$ cat src/rtl/oam_dma_arbiter.sv
// OAM DMA engine and CPU/DMA external-bus arbiter.
// Optional: define OAM_DMA_BUS_CONFLICT_EN so blocked CPU reads return the byte the DMA is fetching.
module oam_dma_arbiter #(
  parameter int unsigned DMA_LENGTH   = 160,
  parameter logic [15:0] DMA_REG_ADDR = 16'hFF46,
  parameter int unsigned START_DELAY  = 1
) (
  input  logic        clk,
  input  logic        reset_n,
  input  logic [1:0]  t_cycle,
  input  logic [15:0] cpu_addr,
  input  logic        cpu_enable,
  input  logic        cpu_write,
  input  logic [7:0]  cpu_data_out,
  output logic [7:0]  cpu_data_in,
  input  logic [7:0]  io_data_in,
  output logic [15:0] ext_addr,
  output logic        ext_enable,
  output logic        ext_write,
  output logic [7:0]  ext_data_out,
  input  logic [7:0]  ext_data_in,
  output logic [7:0]  oam_addr,
  output logic        oam_write,
  output logic [7:0]  oam_data,
  output logic        dma_active
);

  typedef enum logic [1:0] {
    S_IDLE,
    S_START,
    S_ACTIVE
  } state_t;

  state_t      state;
  state_t      state_nxt;
  logic [7:0]  idx;
  logic [7:0]  delay;
  logic [7:0]  src;
  logic [7:0]  srcm;
  logic        blocked;
  logic        m_end;
  logic        reg_wr;
  logic        start_done;
  logic        last_xfer;
  logic        cpu_low;

  assign m_end      = (t_cycle == 2'd3);
  assign reg_wr     = cpu_enable & cpu_write & (cpu_addr == DMA_REG_ADDR) & m_end;
  // START lasts START_DELAY M-cycles: the test sees delay before its final decrement to zero.
  assign start_done = (state == S_START) & m_end & (delay <= 8'd1);
  assign last_xfer  = (state == S_ACTIVE) & m_end & (idx == 8'(DMA_LENGTH - 1));
  assign cpu_low    = (cpu_addr < 16'hFF00);
  assign srcm       = (src >= 8'hE0) ? (src - 8'h20) : src;

  always_ff @(posedge clk or negedge reset_n) begin
    if (!reset_n) begin
      state <= S_IDLE;
    end else begin
      state <= state_nxt;
    end
  end

  always_comb begin
    state_nxt = state;
    case (state)
      S_START:  if (start_done) state_nxt = S_ACTIVE;
      S_ACTIVE: if (last_xfer)  state_nxt = S_IDLE;
      default:  state_nxt = state;
    endcase
    if (reg_wr) state_nxt = S_START;
  end

  // A register write wins over every other update on the same edge, including the last transfer.
  always_ff @(posedge clk or negedge reset_n) begin
    if (!reset_n) begin
      idx     <= '0;
      delay   <= '0;
      src     <= '1;
      blocked <= 1'b0;
    end else if (reg_wr) begin
      src   <= cpu_data_out;
      idx   <= '0;
      delay <= 8'(START_DELAY);
    end else if (m_end) begin
      if (state == S_START) begin
        if (delay != '0) delay <= delay - 8'd1;
        if (start_done) blocked <= 1'b1;
      end
      if (state == S_ACTIVE) begin
        if (last_xfer) begin
          idx     <= '0;
          blocked <= 1'b0;
        end else begin
          idx <= idx + 8'd1;
        end
      end
    end
  end

  always_comb begin
    ext_addr     = '0;
    ext_enable   = 1'b0;
    ext_write    = 1'b0;
    ext_data_out = '0;
    oam_write    = 1'b0;
    oam_addr     = idx;
    oam_data     = ext_data_in;
    cpu_data_in  = ext_data_in;
    dma_active   = (state != S_IDLE);

    if (state == S_ACTIVE) begin
      ext_addr   = {srcm, idx};
      ext_enable = 1'b1;
      oam_write  = m_end;
    end else if (cpu_enable && cpu_low && !blocked) begin
      ext_addr     = cpu_addr;
      ext_enable   = 1'b1;
      ext_write    = cpu_write;
      ext_data_out = cpu_data_out;
    end

    if (!cpu_low) begin
      cpu_data_in = (cpu_addr == DMA_REG_ADDR) ? src : io_data_in;
    end else if (blocked) begin
`ifdef OAM_DMA_BUS_CONFLICT_EN
      cpu_data_in = ext_data_in;
`else
      cpu_data_in = 8'hFF;
`endif
    end
  end

endmodule

$ cat config.mk
export PLATFORM = asap7
export DESIGN_NAME = oam_dma_arbiter
export DESIGN_NICKNAME = d
export VERILOG_FILES = /design/src/rtl/oam_dma_arbiter.sv
export SDC_FILE = /design/constraint.sdc
export NUM_CORES = 1
export LEC_CHECK = 0
export BUFFER_PORTS_ARGS = -buffer_cell BUFx2_ASAP7_75t_R
export CORE_ASPECT_RATIO = 0.75
export CORE_MARGIN = 1.2
export CORE_UTILIZATION = 46
export CORNER = BC
export DETAILED_ROUTE_END_ITERATION = 10
export PLACE_DENSITY = 0.79
export SYNTH_ARGS = -nofsm -noshare
export SYNTH_HDL_FRONTEND = slang
export SYNTH_SLANG_ARGS = --single-unit
$ cat constraint.sdc
# times in ps, capacitances in fF
create_clock -name clk -period 155 [get_ports clk]
set_input_delay 0 -clock clk [delete_from_list [all_inputs] [get_ports clk]]
set_output_delay 0 -clock clk [all_outputs]
set_load 0.5 [all_outputs]
==> flow_summary_export.csv, run 1 <==
group,metric,value,unit
power,power_leakage,0.0336,uW
timing,fin_skew,4.23,ps
final_layout,finish.utilization,72.8,%
place,gp_congestion,0.573,
synth,syn_area_per_cell,0.126,sq um
die,ios,98,
worst_setup_path,end_kind,"output port",
power,p_per_area,23200,mW/mm^2
synth,yosysTopAreaCellShare,31.2,%
synth,ys_seq_area_share,31.2,%
timing,worst_pin_slew,59.5,ps
synth,synthFlopType,"DFFASRHQNx1",
clocking,cts.root.buffer_cell,"BUFx2",
worst_setup_path,worst_ep_arrival_time,203,ps
die,die_area,118,sq um
timing,final-hold-violation-count,0,
detailed_routing,dr_wl_m3,487,um
die,placeableCoreArea,67.9,sq um
timing,drv_slew,0,
detailed_routing,routedWlPerCell,2.14,um
timing,fin_ws,-48.2,ps
die,die_width,12.1,um
global_route,grt.total_usage,10.5,%
timing,fin_crit,203,ps
detailed_routing,ant_nets,0,
worst_setup_path,cp-start-kind,"flip-flop",
place,port-buffer-count,97,
worst_setup_path,crit_type,"reg2out",
detailed_routing,drtPass1Iterations,4,
global_route,grt_pass1_wl,1630,um
place,dp_hpwl,749,um
global_route,grt_overflow,0,
global_route,grt_pass1_vias,3214,
synth,async_flop_share,100,%
worst_hold_path,hold_class,"in2reg",
final_layout,syn_to_final_growth,50.8,%
timing,finalCritPeriodShare,131,%
run_status,outcome,"complete, but fails checks",
timing,tns,-1413,ps
timing,max_freq,4.92,GHz
clocking,clk_pin_slew_worst_paths,33,ps
timing,rsz0062_at_grt,"yes",
final_layout,final_cell_mix,"BUFx2, BUFx3, INVx1, DFFASRHQNx1, TIEHIx1",
clocking,clock_latency,39,ps
die,num_rows,26,
detailed_routing,finalWirelength,1060,um
detailed_routing,vias_per_cell,7.07,
run_status,violations,"setup timing",
worst_setup_path,crit_required,155,ps
clocking,htree_levels,1,
synth,synthTopCellsByArea,"DFFASRHQNx1, AND3x1, INVx1, AND4x1, AND2x2",
synth,ys.warnings.count,1,
timing,slew_headroom,81.4,%
timing,finalSetupViolCount,54,
synth,synth.cell_area,32.8,sq um
synth,syn_inst,261,
clocking,clockBufferDepth,2,
worst_setup_path,cp_max_fo,7,
worst_hold_path,min_from,"cpu_data_out[1]",
power,total_power,1150,uW
power,ir_drop,9160,uV
worst_setup_path,reg2reg_from,"state[0]$_DFFE_PN0P_",
timing,hold_slack,3.67,ps
die,die_y,9.71,um
final_layout,nets,491,
detailed_routing,drt-m2-wl,342,um
detailed_routing,drc_errors,0,
detailed_routing,drt_iter0_drc,90,
global_route,grt_max_degree,19,
worst_setup_path,worstSetupStartpoint,"state[1]$_DFFE_PN0P_",
clocking,clock_sinks,27,
synth,yosys.area.top_type,"DFFASRHQNx1",
final_layout,drive_above_1_share,56.3,%
final_layout,final_common_cell,"BUFx2",
synth,ys_seq_elements,27,
die,start_util,48.3,%
detailed_routing,num_vias,3505,
clocking,cts_tree,"done",
final_layout,antenna_cells,0,
synth,synth_cell_types,36,
clocking,cts-buffers-inserted,3,
flow_run,maxCapViolCount,0,
detailed_routing,wl_m4,156,um
-- worst max-delay path: stages (launching register included) --
cell and delay, ps:
DFFASRHQNx1 58, INVx5 8, NAND2x2 10, AND4x2 36, BUFx6f 18, AO32x2 21
BUFx3 13
-- sequential cells by signal, indices dropped and copies added (netlist names) --
name	cells
state	2
delay	8
blocked	1
src	8
oam_addr	8
-- logic make-up after synthesis --
| family | Yosys count | share of synthesized area (%) |
|---|---|---|
| flip-flops | 27 | 31.2 |
| AO/OA/AOI/OAI | 59 | 21.0 |
| other | 1 | 0.134 |
| AND/OR/NAND/NOR | 106 | 33.1 |
| buffers and inverters | 66 | 13.6 |
| XOR/XNOR | 2 | 0.979 |
-- layout make-up --
class / count / area, sq um
Tap cell: 52 / 1.52
Timing Repair Buffer: 179 / 15.3
Fill cell: 347 / 18.5
Clock buffer: 4 / 0.292
Multi-Input combinational cell: 167 / 19.0
Inverter: 40 / 1.90
Tie cell: 27 / 1.18
Sequential cell: 27 / 10.2
-- worst paths after layout --
check                                     endpoint  slack, ps  cells past startpoint
setup / recovery                       ext_addr[3]        -48                      6
hold / removal                  src[1]$_DFFE_PN1P_          4                      5
setup reg to reg              delay[6]$_DFFE_PN0P_        -19                      6
hold reg to reg               delay[3]$_DFFE_PN0P_         54                      2
max in group asynchronous       src[2]$_DFFE_PN1P_        107                      5
min in group asynchronous  oam_addr[7]$_DFFE_PN0P_          4                      5
-- cell usage after synthesis, types with 5 or more instances --
| cell | number |
|---|---|
| AND3x1 | 20 |
| OA211x2 | 9 |
| BUFx6f | 6 |
| INVx1 | 38 |
| AND2x2 | 17 |
| AO32x2 | 11 |
| AND4x1 | 15 |
| DFFASRHQNx1 | 27 |
| BUFx2 | 14 |
| AO21x1 | 13 |
| OR5x1 | 10 |
| NOR2x1 | 14 |
| NAND2x1 | 9 |
| AO32x1 | 6 |
| AOI21x1 | 6 |
| OA21x2 | 6 |
| OR4x1 | 5 |
-- layer usage --
layer / vias up / global-route usage, % / part of all wire (%)
M5: 0 / 4.33 / 7.0
M7: - / 0 / 0
M2: 1763 / 23.7 / 32
M3: 386 / 20.3 / 46
M4: 79 / 3.04 / 15
M1: 1277 / - / -
M6: 0 / 0 / 0
-- metrics by stage --
stage	instance area, sq um	cells	worst slack (ps)
2_1_floorplan	34.1	287	-15.0
3_3_place_gp	43.7	450	-13.3
3_5_place_dp	43.7	450	-15.1
4_1_cts	48.6	491	-43.1
5_1_grt	49.4	496	-52.9
6_report	49.4	496	-48.2
-- timing repair --
item / 4_1_cts / 5_1_grt
resized for setup: 59 / 8
pin swaps: 13 / 7
hold buffers: 20 / 0
hold endpoints to repair: 35 / 0
setup buffers: 14 / 5
cloned: 3 / 1
endpoints found under the setup margin: 48 / 56
-- report_power, final --
group          internal (uW)  switching (uW)
combinational            450             293
clock                   34.8            80.5
sequential               259            31.0
No activity file was read; power rests on OpenSTA's default activity.
==> run 2, diff against run 1 <==
==> constraint.sdc (replaced) <==
# times in ps, capacitances in fF
create_clock -name clk -period 155 [get_ports clk]
set_input_delay 31 -clock clk [delete_from_list [all_inputs] [get_ports clk]]
set_output_delay 31 -clock clk [all_outputs]
set_load 0.5 [all_outputs]
==> flow_summary_export.csv, run 2 (synthesis gave the netlist of run 1 again) <==
group,metric,value,unit
run_status,outcome,"complete, but fails checks",
run_status,violations,"setup timing",
clocking,clock_latency,39,ps
timing,finalSetupViolCount,58,
timing,hold_slack,3.25,ps
timing,slew_headroom,79.8,%
final_layout,antenna_cells,0,
final_layout,final_common_cell,"BUFx3",
worst_setup_path,cp_max_fo,9,
worst_setup_path,crit_type,"reg2out",
detailed_routing,ant_nets,0,
place,gp_congestion,0.619,
final_layout,syn_to_final_growth,53.5,%
worst_setup_path,end_kind,"output port",
final_layout,final_cell_mix,"BUFx3, BUFx2, INVx1, DFFASRHQNx1, TIEHIx1",
worst_setup_path,crit_required,124,ps
clocking,htree_levels,1,
global_route,grt_pass1_wl,1620,um
die,die_area,118,sq um
power,power_leakage,0.0358,uW
die,ios,98,
final_layout,finish.utilization,74.1,%
timing,rsz0062_at_grt,"yes",
power,ir_drop,10100,uV
die,num_rows,26,
detailed_routing,finalWirelength,1090,um
flow_run,maxCapViolCount,0,
place,pre_cts_slack,-43.7,ps
power,p_per_area,24700,mW/mm^2
final_layout,design_area,50.3,sq um
timing,final-hold-violation-count,0,
place,port-buffer-count,97,
detailed_routing,dr_wl_m3,505,um
detailed_routing,drt-m2-wl,353,um
timing,fin_crit,230,ps
global_route,grt.total_usage,10.4,%
worst_setup_path,worst_ep_arrival_time,199,ps
die,start_util,48.3,%
clocking,clock_sinks,27,
detailed_routing,wl_m4,157,um
detailed_routing,drc_errors,0,
global_route,grt_max_degree,20,
clocking,clockBufferDepth,2,
timing,worst_pin_slew,64.7,ps
die,placeableCoreArea,67.9,sq um
place,dp_hpwl,771,um
clocking,cts.root.buffer_cell,"BUFx2",
global_route,grt_pass1_vias,3271,
timing,finalCritPeriodShare,149,%
final_layout,seq_area,10.2,sq um
timing,drv_slew,0,
final_layout,n_fill_cell,309,
detailed_routing,vias_per_cell,7.17,
final_layout,drive_above_1_share,58.1,%
clocking,cts-buffers-inserted,3,
detailed_routing,routedWlPerCell,2.20,um
timing,fin_skew,4.24,ps
die,die_width,12.1,um
timing,fin_ws,-75.4,ps
clocking,cts_tree,"done",
final_layout,multi_input_area,18.8,sq um
clocking,clk_pin_slew_worst_paths,36,ps
detailed_routing,num_vias,3558,
worst_setup_path,cp-start-kind,"flip-flop",
final_layout,nets,491,
place,place_area,44.9,sq um
die,die_y,9.71,um
global_route,grt_overflow,0,
worst_hold_path,hold_class,"in2async",
detailed_routing,drtPass1Iterations,4,
timing,max_freq,4.34,GHz
detailed_routing,drt_iter0_drc,76,
[run 2: cell count changes in the layout (fill, tap and decap cells not counted), moves of 2 or more]
cell    previous run  this run
BUFx2             95        65
OR4x1              5         3
INVx3              0         2
INVx2              1         6
BUFx3             71        95
BUFx6f            16        18
OR4x2              0         2
BUFx4f             1         3
INVx1             37        30
[run 2: path summary, 6_finish.rpt]
check                      cells after the start                      end                  from  slack [ps]
setup / recovery                               6              ext_addr[5]  state[1]$_DFFE_PN0P_         -75
hold / removal                                 2     delay[6]$_DFFE_PN0P_               reset_n           3
setup reg to reg                               8  oam_addr[6]$_DFFE_PN0P_  state[0]$_DFFE_PN0P_         -49
hold reg to reg                                2     delay[7]$_DFFE_PN0P_  delay[7]$_DFFE_PN0P_          54
max in group asynchronous                      3  oam_addr[7]$_DFFE_PN0P_               reset_n          99
min in group clk                               3       src[2]$_DFFE_PN1P_       cpu_data_out[2]           9
[run 2: layer usage]
layer,vias to the layer above,track usage (%),share of wire (%)
M3,343,20.8,46
M6,0,0,0
M7,-,0,0
M4,68,3.44,14
M1,1277,-,-
M2,1870,22.4,32
M5,0,4.20,6.7
[run 2: area by class of cell]
| class | count | area share (%) |
|---|---|---|
| Tap cell | 52 | 3.01 |
| Sequential cell | 27 | 20.3 |
| Inverter | 40 | 4.00 |
| Clock buffer | 4 | 0.899 |
| Tie cell | 27 | 2.35 |
| Multi-Input combinational cell | 167 | 37.4 |
| Timing Repair Buffer | 179 | 31.9 |
[run 2: through the flow]
| step | std cells | TNS [ps] | total power (uW) |
|---|---|---|---|
| global route | 496 | -3239 | 1270 |
| floorplan | 287 | -736 | 642 |
| detailed placement | 464 | -1644 | 903 |
| CTS | 489 | -2642 | 1180 |
| finish | 496 | -3038 | 1240 |
| global placement | 464 | -1594 | 897 |
[run 2: power breakdown]
group | switching [uW] | leakage, uW | internal [uW]
logic | 313 | 0.0324 | 488
clock network | 82.8 | 0.000359 | 70.7
registers | 26.3 | 0.00311 | 259
total | 422 | 0.0358 | 818
[run 2: worst max-delay path: stages (launching register included)]
cell and delay, ps:
DFFASRHQNx1 58, INVx5 8, NAND2x2 9, AND4x2 33, BUFx6f 17, AO32x2 21
BUFx3 12
[run 2: what timing repair did]
action | CTS | global route
setup endpoints to repair | 59 | 62
cloned | 1 | 1
gates resized for setup | 63 | 28
hold endpoints to repair | 7 | 0
hold buffers | 1 | 0
setup buffers | 19 | 6
pin swaps | 17 | 22
==> run 3, diff against run 2 <==
Settings changed: BUFFER_PORTS_ARGS -buffer_cell BUFx2_ASAP7_75t_R to -buffer_cell BUFx4_ASAP7_75t_R, CTS_CLUSTER_DIAMETER set to 10, RECOVER_POWER set to 25.
==> flow_summary_export.csv, run 3 (synthesis gave the netlist of run 1 again) <==
group,metric,value,unit
detailed_routing,finalWirelength,1080,um
place,dp_hpwl,747,um
timing,max_freq,4.35,GHz
worst_setup_path,worst_ep_arrival_time,199,ps
final_layout,nets,495,
timing,final-hold-violation-count,0,
timing,slew_headroom,67.1,%
worst_setup_path,cp-start-kind,"flip-flop",
timing,finalCritPeriodShare,148,%
clocking,clk_pin_slew_worst_paths,34,ps
die,num_rows,26,
power,power_leakage,0.0398,uW
global_route,grt.total_usage,10.2,%
die,die_y,9.71,um
worst_setup_path,crit_path_cell_trace,"INVx5 -> NAND2x2 -> AND4x2 -> BUFx6f -> AO32x2 -> BUFx4f",
timing,drv_slew,0,
final_layout,finish.utilization,79.4,%
final_layout,final_cell_mix,"BUFx3, BUFx4, BUFx4f, INVx1",
timing,finalSetupViolCount,60,
place,pre_cts_slack,-51.3,ps
timing,hold_slack,11.0,ps
worst_setup_path,crit_type,"reg2out",
final_layout,seq_area,10.2,sq um
final_layout,final_common_cell,"BUFx3",
die,die_width,12.1,um
final_layout,n_fill_cell,310,
timing,rsz0062_at_grt,"yes",
final_layout,design_area,53.9,sq um
clocking,cts-buffers-inserted,3,
clocking,clockBufferDepth,2,
power,total_power,1350,uW
detailed_routing,drc_errors,0,
final_layout,antenna_cells,0,
final_layout,syn_to_final_growth,64.4,%
clocking,clock_latency,39,ps
power,p_per_area,25200,mW/mm^2
global_route,grt_pass1_vias,3090,
die,ios,98,
power,ir_drop,10500,uV
timing,fin_skew,4.08,ps
global_route,grt_pass1_wl,1590,um
worst_setup_path,crit_path_max_incr_delay,57,ps
worst_setup_path,r2r_slack,-39,ps
clocking,htree_levels,1,
worst_setup_path,r2r-end,"oam_addr[7]$_DFFE_PN0P_",
place,gp_congestion,0.587,
timing,worst_pin_slew,105,ps
clocking,clock_sinks,27,
place,place_area,47.8,sq um
clocking,cts_tree,"done",
timing,fin_crit,230,ps
worst_setup_path,cp_max_fo,9,
place,port-buffer-count,97,
run_status,violations,"setup timing",
worst_setup_path,crit_required,124,ps
global_route,grt_max_degree,28,
global_route,grt_overflow,0,
flow_run,maxCapViolCount,0,
worst_setup_path,cpMaxStageDelayCell,"DFFASRHQNx1",
worst_hold_path,hold_class,"in2async",
detailed_routing,routedWlPerCell,2.16,um
final_layout,multi_input_area,19.0,sq um
detailed_routing,drtPass1Iterations,3,
worst_setup_path,reg2regPathDepth,7,
timing,fin_ws,-74.8,ps
worst_setup_path,end_kind,"output port",
detailed_routing,drt_iter0_drc,92,
die,die_area,118,sq um
clocking,cts.root.buffer_cell,"BUFx2",
detailed_routing,num_vias,3508,
worst_setup_path,reg2reg_from,"state[1]$_DFFE_PN0P_",
detailed_routing,vias_per_cell,7.02,
die,placeableCoreArea,67.9,sq um
run_status,outcome,"complete, but fails checks",
die,start_util,48.3,%
final_layout,drive_above_1_share,58.7,%
detailed_routing,ant_nets,0,
run 3: changes by cell type in the layout (fill, tap and decap cells not counted), moves of 5 or more:
cell / delta
BUFx2: -59
BUFx4: +59
BUFx3: -31
BUFx4f: +29
BUFx6f: +5
run 3: worst max-delay path by stage:
stage / endpoint / depth (start not counted) / slack, ps / start
final: ext_addr[7] / 6 / -75 / state[1]$_DFFE_PN0P_
after global routing: ext_data_out[3] / 6 / -80 / state[1]$_DFFE_PN0P_
after CTS: ext_addr[8] / 6 / -74 / state[1]$_DFFE_PN0P_
after detailed placement: cpu_data_in[5] / 6 / -51 / cpu_addr[4]
after global placement: cpu_data_in[5] / 6 / -49 / cpu_addr[4]
after floorplan: ext_addr[14] / 7 / -29 / state[1]$_DFFE_PN0P_
run 3: cell type report:
cell class	instances	share of cell area (%)
well taps	52	2.82
inverters	40	3.79
clock buffers	4	0.541
flip-flops and latches	27	19.0
repair buffers	183	36.5
multi-input cells	167	35.2
tie cells	27	2.19
run 3: per-stage QoR:
step | setup TNS [ps] | instances
after floorplan | -736 | 287
after global placement | -2197 | 463
after detailed placement | -2232 | 463
after CTS | -2683 | 489
after global routing | -3229 | 500
final | -2954 | 500
run 3: routing by layer:
| metal | GRT usage [%] | wire length [um] |
|---|---|---|
| M2 | 24.3 | 378 |
| M6 | 0 | 0 |
| M3 | 19.9 | 496 |
| M5 | 2.79 | 48 |
| M4 | 2.71 | 156 |
| M7 | 0 | 0 |
run 3: power by group:
group	internal, uW	total, uW	switching, uW
logic	608	952	344
registers	259	287	27.4
clock network	34.9	116	81.3
total	902	1350	453
run 3: critical path, delay by kind of cell, from the launching register on:
| family | cells | cell delay, ps |
|---|---|---|
| AND/OR/NAND/NOR | 2 | 42 |
| AO/OA/AOI/OAI | 1 | 22 |
| buffers and inverters | 3 | 38 |
| flip-flops | 1 | 57 |
run 3: timing repair:
| item | in CTS | in global routing |
|---|---|---|
| setup endpoints to repair | 62 | 63 |
| setup buffers | 19 | 12 |
| pin swaps | 26 | 19 |
| hold endpoints to repair | 19 | 0 |
| gates cloned | 3 | 1 |
| resized for setup | 68 | 32 |
| hold buffers | 1 | 0 |
